File: config.mk
export PLATFORM = asap7
export DESIGN_NAME = spi_master_flat
export DESIGN_NICKNAME = d
export VERILOG_FILES = /design/src/rtl/spi_pkg.sv /design/src/rtl/spi_master_if.sv /design/src/rtl/spi_master_clk_tick.sv /design/src/rtl/spi_master.sv /design/src/flat_wrapper.sv
export SDC_FILE = /design/constraint.sdc
export NUM_CORES = 1
export LEC_CHECK = 0
export ABC_AREA = 1
export BUFFER_PORTS_ARGS = -buffer_cell BUFx4_ASAP7_75t_R
export CAP_MARGIN = 20
export CORE_MARGIN = 1
export CORE_UTILIZATION = 46
export CORNER = BC
export CTS_CLUSTER_SIZE = 12
export DETAILED_ROUTE_END_ITERATION = 16
export GPL_TIMING_DRIVEN = 0
export PLACE_DENSITY_LB_ADDON = 0.05
export SYNTH_ARGS = -nofsm -noshare
export SYNTH_HDL_FRONTEND = slang
export SYNTH_SLANG_ARGS = --single-unit
File: constraint.sdc
# times in ps, capacitances in fF
create_clock -name clk -period 240 [get_ports clk]
set_input_delay 36 -clock clk [delete_from_list [all_inputs] [get_ports clk]]
set_output_delay 36 -clock clk [all_outputs]
set_load 10 [all_outputs]
File: src/rtl/spi_pkg.sv
// Shared types and constants for the SPI master: state encoding and counter sizing.
package spi_pkg;

    localparam int DATA_WIDTH_DEF = 8;
    localparam int BIT_CNT_W      = $clog2(DATA_WIDTH_DEF + 1);

    typedef enum logic [2:0] {
        IDLE,
        SETUP,
        SCK_HIGH,
        SCK_LOW,
        HOLD,
        DONE
    } spi_state_e;

    // Bit-counter width for an arbitrary word size (must hold the value n).
    function automatic int bit_cnt_w(input int n);
        return $clog2(n + 1);
    endfunction

endpackage

File: src/rtl/spi_master_if.sv
// System-side request/response bundle of the SPI master.
interface spi_master_if #(
    parameter int DATA_WIDTH = 8
);
    logic                  start;
    logic [DATA_WIDTH-1:0] tx_data;
    logic [DATA_WIDTH-1:0] rx_data;
    logic                  busy;
    logic                  done;

    // master: the requesting control logic; slave: the spi_master block itself.
    modport master (output start, output tx_data, input rx_data, input busy, input done);
    modport slave  (input start, input tx_data, output rx_data, output busy, output done);
endinterface

File: src/rtl/spi_master_clk_tick.sv
// Half-period timer: reloads with CLK_DIV-1 and pulses tick each time it expires.
module spi_clk_tick #(
    parameter int CLK_DIV = 2
) (
    input  logic clk,
    input  logic reset_n,
    input  logic clear,
    input  logic en,
    output logic tick
);
    localparam int CNT_W = (CLK_DIV > 1) ? $clog2(CLK_DIV) : 1;
    localparam logic [CNT_W-1:0] RELOAD = CNT_W'(CLK_DIV - 1);

    logic [CNT_W-1:0] cnt_q;
    logic [CNT_W-1:0] cnt_d;

    assign tick = en && (cnt_q == '0);

    always_comb begin
        cnt_d = cnt_q;
        if (clear) begin
            cnt_d = RELOAD;
        end else if (en) begin
            cnt_d = (cnt_q == '0) ? RELOAD : cnt_q - CNT_W'(1);
        end
    end

    always_ff @(posedge clk or negedge reset_n) begin
        if (!reset_n) begin
            cnt_q <= '0;
        end else begin
            cnt_q <= cnt_d;
        end
    end
endmodule

File: src/rtl/spi_master.sv
// SPI master, mode 0 (SCLK idle low), MSB first, one full-duplex word per start.
// Build option SPI_MASTER_LOOPBACK_EN: capture MOSI instead of the MISO pin (self-test).
module spi_master
    import spi_pkg::*;
#(
    parameter int DATA_WIDTH = DATA_WIDTH_DEF,
    parameter int CLK_DIV    = 2
) (
    input  logic         clk,
    input  logic         reset_n,
    spi_master_if.slave  bus,
    output logic         SCLK,
    output logic         CS,
    output logic         MOSI,
    input  logic         MISO
);
    localparam int BCW = bit_cnt_w(DATA_WIDTH);

    spi_state_e            state_q, state_d;
    logic [DATA_WIDTH-1:0] tx_shift_q, tx_shift_d;
    logic [DATA_WIDTH-1:0] rx_shift_q, rx_shift_d;
    logic [DATA_WIDTH-1:0] rx_data_q, rx_data_d;
    logic [BCW-1:0]        bit_cnt_q, bit_cnt_d;
    logic                  sclk_q, sclk_d;
    logic                  cs_q, cs_d;
    logic                  mosi_q, mosi_d;
    logic                  busy_q, busy_d;
    logic                  done_q, done_d;
    logic                  accept;
    logic                  tick;
    logic                  tick_en;
    logic                  cap_bit;
    logic [DATA_WIDTH-1:0] tx_next;

`ifdef SPI_MASTER_LOOPBACK_EN
    logic unused_miso;
    assign unused_miso = MISO;
    // mosi_q still holds the bit on the wire when SCLK falls, so rx mirrors tx.
    assign cap_bit = mosi_q;
`else
    assign cap_bit = MISO;
`endif

    assign tick_en = (state_q != IDLE) && (state_q != DONE);
    assign tx_next = tx_shift_q << 1;

    spi_clk_tick #(
        .CLK_DIV (CLK_DIV)
    ) u_tick (
        .clk     (clk),
        .reset_n (reset_n),
        .clear   (accept),
        .en      (tick_en),
        .tick    (tick)
    );

    always_comb begin
        state_d    = state_q;
        tx_shift_d = tx_shift_q;
        rx_shift_d = rx_shift_q;
        rx_data_d  = rx_data_q;
        bit_cnt_d  = bit_cnt_q;
        sclk_d     = sclk_q;
        cs_d       = cs_q;
        mosi_d     = mosi_q;
        busy_d     = busy_q;
        done_d     = 1'b0;
        accept     = 1'b0;

        unique case (state_q)
            IDLE: begin
                if (bus.start) begin
                    accept     = 1'b1;
                    state_d    = SETUP;
                    tx_shift_d = bus.tx_data;
                    rx_shift_d = '0;
                    bit_cnt_d  = '0;
                    cs_d       = 1'b0;
                    mosi_d     = bus.tx_data[DATA_WIDTH-1];
                    busy_d     = 1'b1;
                end
            end
            SETUP, SCK_LOW: begin
                if (tick) begin
                    sclk_d  = 1'b1;
                    state_d = SCK_HIGH;
                end
            end
            SCK_HIGH: begin
                if (tick) begin
                    sclk_d     = 1'b0;
                    rx_shift_d = (rx_shift_q << 1) | DATA_WIDTH'(cap_bit);
                    bit_cnt_d  = bit_cnt_q + BCW'(1);
                    // Last bit keeps MOSI stable through HOLD.
                    if (bit_cnt_q < BCW'(DATA_WIDTH - 1)) begin
                        tx_shift_d = tx_next;
                        mosi_d     = tx_next[DATA_WIDTH-1];
                        state_d    = SCK_LOW;
                    end else begin
                        state_d = HOLD;
                    end
                end
            end
            HOLD: begin
                if (tick) begin
                    state_d   = DONE;
                    cs_d      = 1'b1;
                    busy_d    = 1'b0;
                    done_d    = 1'b1;
                    rx_data_d = rx_shift_q;
                    mosi_d    = 1'b0;
                end
            end
            DONE: begin
                state_d = IDLE;
            end
            default: begin
                state_d = IDLE;
            end
        endcase
    end

    always_ff @(posedge clk or negedge reset_n) begin
        if (!reset_n) begin
            state_q    <= IDLE;
            tx_shift_q <= '0;
            rx_shift_q <= '0;
            rx_data_q  <= '0;
            bit_cnt_q  <= '0;
            sclk_q     <= 1'b0;
            cs_q       <= 1'b1;
            mosi_q     <= 1'b0;
            busy_q     <= 1'b0;
            done_q     <= 1'b0;
        end else begin
            state_q    <= state_d;
            tx_shift_q <= tx_shift_d;
            rx_shift_q <= rx_shift_d;
            rx_data_q  <= rx_data_d;
            bit_cnt_q  <= bit_cnt_d;
            sclk_q     <= sclk_d;
            cs_q       <= cs_d;
            mosi_q     <= mosi_d;
            busy_q     <= busy_d;
            done_q     <= done_d;
        end
    end

    assign SCLK        = sclk_q;
    assign CS          = cs_q;
    assign MOSI        = mosi_q;
    assign bus.busy    = busy_q;
    assign bus.done    = done_q;
    assign bus.rx_data = rx_data_q;
endmodule

File: src/flat_wrapper.sv
// flat-port wrapper written by rule: the top's interface ports become plain ports
module spi_master_flat import spi_pkg::*;
#(
    parameter int DATA_WIDTH = DATA_WIDTH_DEF,
    parameter int CLK_DIV    = 2
)
  (clk, reset_n, SCLK, CS, MOSI, MISO, bus_start, bus_tx_data, bus_rx_data, bus_busy, bus_done);
  spi_master_if #(.DATA_WIDTH(DATA_WIDTH)) bus_i ();
  input  logic clk;
  input  logic reset_n;
  output logic SCLK;
  output logic CS;
  output logic MOSI;
  input  logic MISO;
  input wire logic [$bits(bus_i.start)-1:0] bus_start;
  input wire logic [$bits(bus_i.tx_data)-1:0] bus_tx_data;
  output wire logic [$bits(bus_i.rx_data)-1:0] bus_rx_data;
  output wire logic [$bits(bus_i.busy)-1:0] bus_busy;
  output wire logic [$bits(bus_i.done)-1:0] bus_done;
  assign bus_i.start = bus_start;
  assign bus_i.tx_data = bus_tx_data;
  assign bus_rx_data = bus_i.rx_data;
  assign bus_busy = bus_i.busy;
  assign bus_done = bus_i.done;
  spi_master #(.DATA_WIDTH(DATA_WIDTH), .CLK_DIV(CLK_DIV)) u_core (.clk(clk), .reset_n(reset_n), .bus(bus_i), .SCLK(SCLK), .CS(CS), .MOSI(MOSI), .MISO(MISO));
endmodule
# == After elaboration in Yosys (flattened, before gate mapping) ==
# Cells that the tools add are included.
# op_classes
add_sub_neg,2
reduce_logical,17
n_eq_ne,10
order_cmp,1
n_mux,34
bitwise_logic,2
# op_table
cell,n
$mux 7,3
$mux 8,2
$pmux 8 s2,1
$mux 3,5
$mux 1,14
$pmux 7 s2,1
$pmux 3 s4,1
$reduce_and 3->1,3
$mux 4,2
$ne 2x1->1 const B,4
$or 8x1->8,1
$pmux 4 s2,1
$reduce_and 4->1,2
$reduce_bool 2->1,4
$eq 3x2->1 const B,2
$pmux 1 s2,3
$reduce_bool 3->1,2
$reduce_and 5->1,1
$add 4x1->4 const B,1
$lt 4x3->1 const B,1
$eq 3x1->1 const B,1
$eq 3x3->1 const B,1
$logic_not 3->1,1
$ne 3x3->1 const B,1
7 further kinds,8
# word_totals
ff_bits,36
in_bits,12
word_cells,77

# == Logic depth before layout (Yosys ltp) ==
# Gate-level depths: netlist of the first run.
# logic_depth
ltp_word,5
ltp_mapped,8

# == Modules after synthesis ==
# Synthesis of the first run repeated with hierarchy kept, for this count alone.
# hier_totals
hier_cells,191
hier_area_um2,28.693
# by_module_without_submodules
module,cells_per_inst,n_inst,area_per_inst_um2
spi_master,183,1,27.644
spi_clk_tick,8,1,1.050

# == Worst setup path after synthesis of the first run ==
# Ideal clock, no wire load.
# synth_path
path_type,reg2reg
start,reg u_core.state_q[1]
end,"reg u_core.mosi_q, in the netlist u_core.MOSI"
path_buffers,2
path_stages_with_launch,9
required_ps,224.9
arrival_time_ps,162.9
synth_period_minus_slack_ps,178.0
setup_slack_ps,62.0
path_cell_list,DFFASRHQNx1 -> BUFx4f -> INVx1 -> NAND3x1 -> BUFx4f -> NAND2x1 -> AOI21x1 -> NAND3x1 -> NAND2x1
# synth_via
elab_chain_len,5
word_cells_on_any_way,14
classes_between,eq/ne (7); mux (1); reduce/logical (6)
# synth_lines
item,line,source
start: declaration,spi_master.sv:19,"spi_state_e state_q, state_d;"
start signal: assignment,spi_master.sv:136,state_q <= state_d;
$ne 3x3->1 or $reduce_bool 3->1 (tied branches),spi_master.sv:44,assign tick_en = (state_q != IDLE) && (state_q != DONE);
$logic_and 1x1->1,spi_master.sv:44,
$logic_and 1x1->1,spi_master_clk_tick.sv:17,assign tick = en && (cnt_q == '0);
$ne 2x1->1 (no line),--,
$reduce_and 5->1 (no line),--,
end signal: assignment,spi_master.sv:143,mosi_q <= mosi_d;
end: declaration,spi_master.sv:26,"logic mosi_q, mosi_d;"
# Parallel ways exist; a longest one is shown, timed or not.
# A chain may end at the register's enable or synchronous reset.

# == Worst setup path after layout of the first run ==
# Same ends and word-level chain as after synthesis.

==> flow_metrics.tcl, run 1 <==
set metrics [dict create \
    rows 29 \
    vias 1798 \
    cts_buffer_depth 2 \
    setup_viol 0 \
    worstSetupPathType "reg2reg" \
    final-hold-violation-count 0 \
    gp_congestion 0.5307 \
    status "complete, no violations" \
    timing.fmax_mhz 5037 \
    drtIter0Drc 21 \
    path_max_fanout 10 \
    fin_area_um2 35.71 \
    postSynthAreaPerCell_um2 0.1526 \
    ioPinCount 25 \
    final_nets 270 \
    htree_levels 2 \
    stdcell_count 317 \
    cp-end-kind "flop" \
    final.period_utilization_pct 82.72 \
    required_ps 266 \
    slew_violations 0 \
    grt_max_degree 37 \
    leakagePower_nw 16.96 \
    fin_crit_ps 198.5 \
    drv_cap 0 \
    yosysSeqAreaShare_pct 46.59 \
    hpwl_um 329.5 \
    ff2ff_setup_slack_ps 41 \
    fp.dieH_um 9.979 \
    synth_area_leader_cell "DFFASRHQNx1" \
    drive_gt1_share_pct 21.24 \
    netlist_area_um2 29.29 \
    whs_ps 4.702 \
    clk_root_buffer_cell "BUFx2" \
    cts_tree "done" \
    grt_pass1_wl_um 794 \
    worst_pin_slew_ps 85.46 \
    yosysWarningCount 1 \
    gr-total-overflow 0 \
    reg2reg_from "u_core.state_q[1]" \
    wl_m3_um 236 \
    crit_path_start "u_core.state_q[1]" \
    finClkSkew_ps 4.219 \
    yosys-top-cells-area "DFFASRHQNx1, NAND2x1, OAI21x1" \
    ys_ff_latch 36 \
    cp.arrival_ps 224 \
    place_ws_ps 47.61 \
    yosysTopAreaCellShare_pct 46.59 \
    vias_per_cell 5.672 \
    rr_worst_depth 8 \
    clock-sinks 36 \
    drtAntennaViolNets 0 \
    die-area_um2 99.58 \
    wl_m4_um 25 \
    antenna_cells 0 \
    post_drt_wl_per_cell_um 1.461 \
    place_inst 309 \
    hold_path.class "in2async" \
    powerDensity_nw_per_um2 27080 \
    synthDistinctLibCells 26 \
    initial_core_util_pct 47.13 \
    clock_latency_ps 39 \
    wl_um 463 \
    fin_ws_ps 41.46 \
    max_slew_margin_pct 73.29 \
    cts_resized 0 \
    synthCells 192 \
    fin_tns_setup_ps 0 \
    start_kind "flop" \
    syn2layout_area_growth_pct 21.90 \
    cts_setup_buffers 0 \
    worst_ir_drop_vdd_mv 6.637 \
    path_clk_slew_ps 26 \
    cts_inserted_buffers 5 \
    portBuffers 24 \
    core-area_um2 62.15 \
    rsz0062_at_grt "false" \
    cts_hold_buffers 0 \
    first_pass_iters 3 \
    drc 0 \
    track_usage_pct 6.310 \
    die_w_um 9.979 \
    grt_pass1_vias 1734 \
    wl_m2_um 188 \
    crit_end "u_core.MOSI" \
    dpl_cell_area_um2 34.96 \
    regToRegEndpoint "u_core.MOSI" \
]
[through the flow]
stage          util, %  total power [W]
6_report         57.45        0.0009669
5_1_grt          57.45         0.001005
4_1_cts          57.45        0.0009732
3_5_place_dp     56.25        0.0008340
3_3_place_gp     56.25        0.0008315
2_1_floorplan        -        0.0007681
[synthesized netlist by cell type]
cell and number:
XOR2x2 1, NOR3x2 1, NAND2x1 30, OR2x2 1
OAI22x1 10, NAND2x2 3, OA21x2 3, NOR2x2 2
NOR3x1 2, NOR2x1 17, AND2x2 1, INVx5 1
BUFx4f 4, NAND3x1 11, INVx3 1, INVx4 1
BUFx3 1, AO21x1 9, INVx1 26, OAI21x1 21
TIEHIx1 1, BUFx6f 2, XNOR2x2 1, AND3x1 2
DFFASRHQNx1 36, AOI21x1 4
[power breakdown]
part           internal (W)  total (W)  switching, W
Sequential         0.000245   0.000286     0.0000411
Clock             0.0000637   0.000141     0.0000770
Combinational      0.000188   0.000540      0.000352
Total              0.000497   0.000967      0.000470
[critical path: stages (launching register included)]
cell and delay, ps:
DFFASRHQNx1 44, BUFx4f 20, INVx1 14, NAND3x1 35, BUFx4f 30, NAND2x1 9, AOI21x1 11, NAND3x1 10
NAND2x1 9
[layout by cell type (no fill, tap or decap)]
cell type    instances
AND2x2               1
AND3x1               2
AO21x1               9
AOI21x1              4
BUFx12               1
BUFx2                6
BUFx3                1
BUFx4               24
BUFx4f               4
BUFx6f               2
DFFASRHQNx1         36
INVx1               26
INVx3                2
INVx4                1
INVx5                1
NAND2x1             30
NAND2x2              3
NAND3x1             11
NOR2x1              17
NOR2x2               2
NOR3x1               2
NOR3x2               1
OA21x2               3
OAI21x1             21
OAI22x1             10
OR2x2                1
TIEHIx1             36
XNOR2x2              1
XOR2x2               1
[how the worst min path moves through the flow]
stage / to / depth (start not counted) / slack, ps / from
floorplan: u_core.CS / 0 / 10 / reset_n
global placement: u_core.SCLK / 1 / 38 / u_core.SCLK
detailed placement: u_core.SCLK / 1 / 38 / u_core.SCLK
CTS: u_core.SCLK / 1 / 6 / reset_n
global route: u_core.SCLK / 1 / 4 / reset_n
finish: u_core.SCLK / 1 / 5 / reset_n
[registers in the layout, summed over array words and instances, names as in the netlist]
name,count
u_core.bus.rx_data,8
u_core.state_q,3
u_core.MOSI,1
u_core.bus.done,1
u_core.rx_shift_q,8
u_core.bit_cnt_q,4
u_core.CS,1
u_core.tx_shift_q,7
u_core.bus.busy,1
u_core.u_tick.cnt_q,1
u_core.SCLK,1
[logic make-up (layout without fill, tap and decap cells)]
group | count (synthesis) | after routing | share of synthesized area [%]
other cells | 1 | 36 | 0.1493
xor+xnor | 2 | 2 | 1.095
flops | 36 | 36 | 46.59
simple gates | 70 | 70 | 25.83
compound gates | 47 | 47 | 18.67
buf+inv | 36 | 68 | 7.666
[cell type report]
type	count	area [um^2]
Clock buffer	7	0.6707
Fill cell	354	26.45
Inverter	29	1.400
Buffer	7	0.8456
Multi-Input combinational cell	119	13.36
Tap cell	58	1.691
Timing Repair Buffer	24	2.449
Tie cell	36	1.575
Clock inverter	1	0.07290
Sequential cell	36	13.65
[metal layers]
layer	up-vias	part of all wire, %	global-route usage, %
M1	706	-	-
M2	1015	41	13.91
M3	56	51	12.67
M4	21	5.4	2.342
M5	0	2.6	1.885
M6	0	0	0
M7	-	0	0
No activity file was read; power rests on OpenSTA's default activity.
==> run 2, diff against run 1 <==
clock period = 163 ps   (was 240 ps; I/O delays follow)
==> run 2 against run 1 <==
The run now ends with hold timing, setup timing unresolved. Sequential power grew 45%. Flip-flop and latch count is the same. Die area did not move. Clock power increased by 51%. Worst setup slack worse by 51 ps. Sequential share of layout area fell by 3.8 points. Largest cell class is now multi-input gates.
==> flow_metrics.tcl, run 2 (synthesis gave the netlist of run 1 again) <==
set metrics [dict create \
    drtIter0Drc 6 \
    setup_viol 21 \
    cp-end-kind "flop" \
    finClkSkew_ps 4.134 \
    ff2ff_setup_slack_ps -9 \
    rsz0062_at_grt "true" \
    fin_crit_ps 172.4 \
    first_pass_iters 3 \
    worst_pin_slew_ps 86.11 \
    crit_top_cell "NAND2x2" \
    post_drt_wl_per_cell_um 1.437 \
    status "finished, violations left" \
    grt_pass1_wl_um 840 \
    cp.arrival_ps 199 \
    gr-total-overflow 0 \
    failed_checks "hold timing, setup timing" \
    regToRegEndpoint "u_core.tx_shift_q[2]" \
    max_slew_margin_pct 73.09 \
    final-hold-violation-count 4 \
    core-area_um2 62.15 \
    rr_worst_depth 8 \
    p_total_w 0.001667 \
    htree_levels 2 \
    fillers 326 \
    crit_chain "BUFx6f, NAND2x2, NOR2x2, NAND2x2, BUFx3, INVx5, OAI21x1, NAND2x1" \
    die-area_um2 99.58 \
    grt_pass1_vias 1791 \
    vias_per_cell 5.571 \
    clk_root_buffer_cell "BUFx2" \
    final.period_utilization_pct 105.8 \
    slew_violations 0 \
    path_max_fanout 5 \
    drv_cap 0 \
    leakagePower_nw 21.53 \
    final_cell_mix "DFFASRHQNx1, TIEHIx1, NAND2x1" \
    required_ps 189 \
    critPathMaxStageDelay_ps 46 \
    clock-sinks 36 \
    timing.fmax_mhz 5801 \
    grt_max_degree 37 \
    antenna_cells 0 \
    cts_inserted_buffers 5 \
    place_ws_ps -23.24 \
    fp.dieH_um 9.979 \
    wl_m3_um 249 \
    gp_congestion 0.5239 \
    slowest_stage "DFFASRHQNx1" \
    vias 1911 \
    initial_core_util_pct 47.13 \
    drtAntennaViolNets 0 \
    path_clk_slew_ps 28 \
    reg2reg_from "u_core.state_q[0]" \
    wl_m4_um 30 \
    whs_ps -1.647 \
    powerDensity_nw_per_um2 42010 \
    track_usage_pct 6.631 \
    worstSetupPathType "reg2reg" \
    fin_ws_ps -9.398 \
    worst_ir_drop_vdd_mv 9.127 \
    wl_m2_um 203 \
    wl_um 493 \
    rows 29 \
    clock_latency_ps 40 \
    hold_path.class "in2async" \
    final_nets 296 \
    drc 0 \
    die_w_um 9.979 \
    cts_tree "done" \
    cts_buffer_depth 2 \
    ioPinCount 25 \
    syn2layout_area_growth_pct 35.49 \
    portBuffers 24 \
    maxUsedRoutingLayer "M5" \
    hpwl_um 326.2 \
    drive_gt1_share_pct 33.33 \
    start_kind "flop" \
]
==> run 2: cell types whose count changed in the layout (fill, tap and decap cells not counted), sizes merged <==
cell,previous run,this run
BUF,38,59
NAND2,33,35
INV,30,33
==> run 2: area by class of cell <==
type                            instances  area, um^2  share of cell area (%)
Timing Repair Buffer                   47       4.811                   12.12
Multi-Input combinational cell        121       14.67                   36.96
Tie cell                               36       1.575                   3.968
Sequential cell                        36       13.65                   34.39
Inverter                               29       1.458                   3.674
Clock buffer                            6      0.5978                   1.506
Timing Repair inverter                  2      0.1458                  0.3674
Buffer                                  6      0.9331                   2.351
Tap cell                               58       1.691                   4.262
Clock inverter                          2      0.1604                  0.4041
==> run 2: timing repair <==
item / 4_1_cts / 5_1_grt
hold endpoints to repair: 36 / 0
resized for setup: 12 / 5
cloned: 3 / 1
hold buffers: 2 / 0
setup buffers: 19 / 2
pin swaps: 14 / 11
endpoints found under the setup margin: 31 / 28
==> run 2: worst max-delay path by stage <==
| stage | cells after the start | from | end |
|---|---|---|---|
| floorplan | 6 | u_core.state_q[2] | u_core.state_q[0] |
| finish | 8 | u_core.state_q[0] | u_core.tx_shift_q[2] |
| detailed placement | 7 | u_core.state_q[0] | u_core.tx_shift_q[2] |
| global placement | 7 | u_core.state_q[0] | u_core.tx_shift_q[2] |
| global route | 8 | u_core.state_q[0] | u_core.tx_shift_q[3] |
| CTS | 7 | u_core.state_q[1] | u_core.tx_shift_q[4] |
==> run 2: through the flow <==
step	cells	area, um^2	util [%]	hold WS [ps]	TNS, ps
2_1_floorplan	227	31.46	-	-1.342	-220.2
3_3_place_gp	309	35.60	57.28	37.89	-555.5
3_5_place_dp	309	35.60	57.28	37.77	-558.6
4_1_cts	340	39.32	63.27	5.000	-89.38
5_1_grt	343	39.69	63.85	4.006	-219.2
6_report	343	39.69	63.85	-1.647	-145.3
==> run 2: per-layer routing <==
layer	track usage, %	up-vias
M1	-	756
M2	15.41	1075
M3	13.11	63
M4	2.177	17
M5	1.671	0
M6	0	0
M7	0	-
==> run 2: where the power goes <==
group / switching [W] / internal (W)
sequential: 0.0000542 / 0.000360
combinational: 0.000616 / 0.000424
clock: 0.000122 / 0.0000905
total: 0.000792 / 0.000875
==> run 2: worst max-delay path: cells and delay by family, from the launching register on <==
family / cells / cell delay, ps
AO/OA/AOI/OAI: 1 / 8
flip-flops: 1 / 46
buffers and inverters: 3 / 43
AND/OR/NAND/NOR: 4 / 57
==> run 3, diff against run 2 <==
CORE_UTILIZATION = 35   (was 46)
SLEW_MARGIN = 20   (was unset)
==> run 3 against run 2 <==
The run ends with setup timing unresolved. Flip-flop and latch count did not move. Largest power group unchanged. Largest cell class unchanged. Routed wire length grew 7.7%. Critical path type unchanged. Global-route usage shrank 0.82 points.
==> flow_metrics.tcl, run 3 (synthesis gave the netlist of run 1 again) <==
set metrics [dict create \
    cp-end-kind "flop" \
    clock_latency_ps 38 \
    gr-total-overflow 0 \
    first_pass_iters 4 \
    timing.fmax_mhz 5888 \
    drc 0 \
    max_slew_margin_pct 77.20 \
    regArea_um2 13.65 \
    cts_buffer_depth 2 \
    setup_viol 20 \
    ioPinCount 25 \
    initial_core_util_pct 36.24 \
    finalCoreUtilization_pct 51.21 \
    start_kind "flop" \
    cp.arrival_ps 195 \
    drv_cap 0 \
    path_clk_slew_ps 25 \
    wl_m3_um 262 \
    worst_ir_drop_vdd_mv 11.41 \
    hold_path.class "in2reg" \
    hpwl_um 353.9 \
    die_w_um 11.15 \
    grt_max_degree 37 \
    powerDensity_nw_per_um2 42300 \
    rsz0062_at_grt "true" \
    ff2ff_setup_slack_ps -7 \
    htree_levels 2 \
    vias 1907 \
    drtIter0Drc 21 \
    fin_crit_ps 169.8 \
    wl_m2_um 232 \
    final_nets 311 \
    rows 33 \
    track_usage_pct 5.813 \
    fillers 491 \
    gp_congestion 0.4960 \
    core-area_um2 80.83 \
    multi_input_area_um2 14.64 \
    portBuffers 24 \
    dpl_cell_area_um2 35.84 \
    fin_area_um2 41.39 \
    syn2layout_area_growth_pct 41.32 \
    p_total_w 0.001751 \
    final-hold-violation-count 0 \
    cts_tree "done" \
    grt_pass1_wl_um 909 \
    cts_inserted_buffers 5 \
    whs_ps 4.966 \
    failed_checks "setup timing" \
    worstSetupPathType "reg2reg" \
    required_ps 188 \
    wl_um 531 \
    finClkSkew_ps 3.317 \
    antenna_cells 0 \
    fin_ws_ps -6.849 \
    post_drt_wl_per_cell_um 1.451 \
    clock-sinks 36 \
    path_max_fanout 6 \
    fp.dieH_um 11.15 \
    final.period_utilization_pct 104.2 \
    die-area_um2 124.3 \
    status "finished, violations left" \
    clk_root_buffer_cell "BUFx2" \
    final_cell_mix "DFFASRHQNx1, TIEHIx1, BUFx3" \
    worst_pin_slew_ps 72.97 \
    leakagePower_nw 23.25 \
    grt_pass1_vias 1980 \
    slew_violations 0 \
    drive_gt1_share_pct 36.67 \
    vias_per_cell 5.210 \
    wl_m4_um 22 \
    drtAntennaViolNets 0 \
]
==> run 3: routing by layer <==
| layer | up-vias | share of wire, % | global-route usage (%) |
|---|---|---|---|
| M1 | 786 | - | - |
| M2 | 1066 | 44 | 12.99 |
| M3 | 38 | 49 | 11.92 |
| M4 | 17 | 4.1 | 1.796 |
| M5 | 0 | 2.6 | 1.560 |
| M6 | 0 | 0 | 0 |
| M7 | - | 0 | 0 |
==> run 3: cell type report <==
class                   instances  area share (%)
plain buffers                   6           1.973
clock buffers                   7           1.620
clock inverters                 1          0.1761
inverters                      29           3.522
multi-input cells             121           35.36
flip-flops and latches         36           32.97
well taps                      66           4.650
tie cells                      36           3.804
repair buffers                 63           15.78
repair inverters                1          0.1409
==> run 3: final timing paths <==
kind                            cells after the start                    to         startpoint
worst max-delay path                                7  u_core.tx_shift_q[2]  u_core.state_q[0]
worst min-delay path                                3  u_core.tx_shift_q[0]     bus_tx_data[0]
worst max register to register                      7  u_core.tx_shift_q[2]  u_core.state_q[0]
worst min register to register                      1           u_core.SCLK        u_core.SCLK
max in group asynchronous                           2             u_core.CS            reset_n
min in group asynchronous                           2  u_core.tx_shift_q[2]            reset_n
==> run 3: repair_timing <==
| item | 4_1_cts | 5_1_grt |
|---|---|---|
| setup endpoints to repair | 31 | 25 |
| gates cloned | 3 | 0 |
| setup buffers | 34 | 3 |
| hold buffers | 2 | 0 |
| gates resized for setup | 10 | 4 |
| pin swaps | 18 | 7 |
| endpoints found under the hold margin | 36 | 0 |
==> run 3: power breakdown <==
part	switching, W	leakage, nW	internal (W)	total [W]
Clock	0.000113	0.538	0.0000939	0.000207
Combinational	0.000637	18.9	0.000492	0.00113
Sequential	0.0000541	3.82	0.000360	0.000414
==> run 3: worst max-delay path, cell delays in order, from the launching register on <==
cell         delay [ps]
DFFASRHQNx1          45
BUFx6f               18
NAND2x2              18
NOR3x2               18
NOR3x2               20
BUFx6f               18
NAND3x1               8
NAND2x1               9
==> run 3: stage by stage <==
stage          setup WS (ps)  setup TNS (ps)  std cells
5_1_grt               -13.40          -225.1        366
6_report              -6.849          -100.5        366
2_1_floorplan         -10.12          -220.2        227
3_3_place_gp          -25.24          -601.7        317
4_1_cts               -5.759          -85.77        363
3_5_place_dp          -25.27          -620.5        317
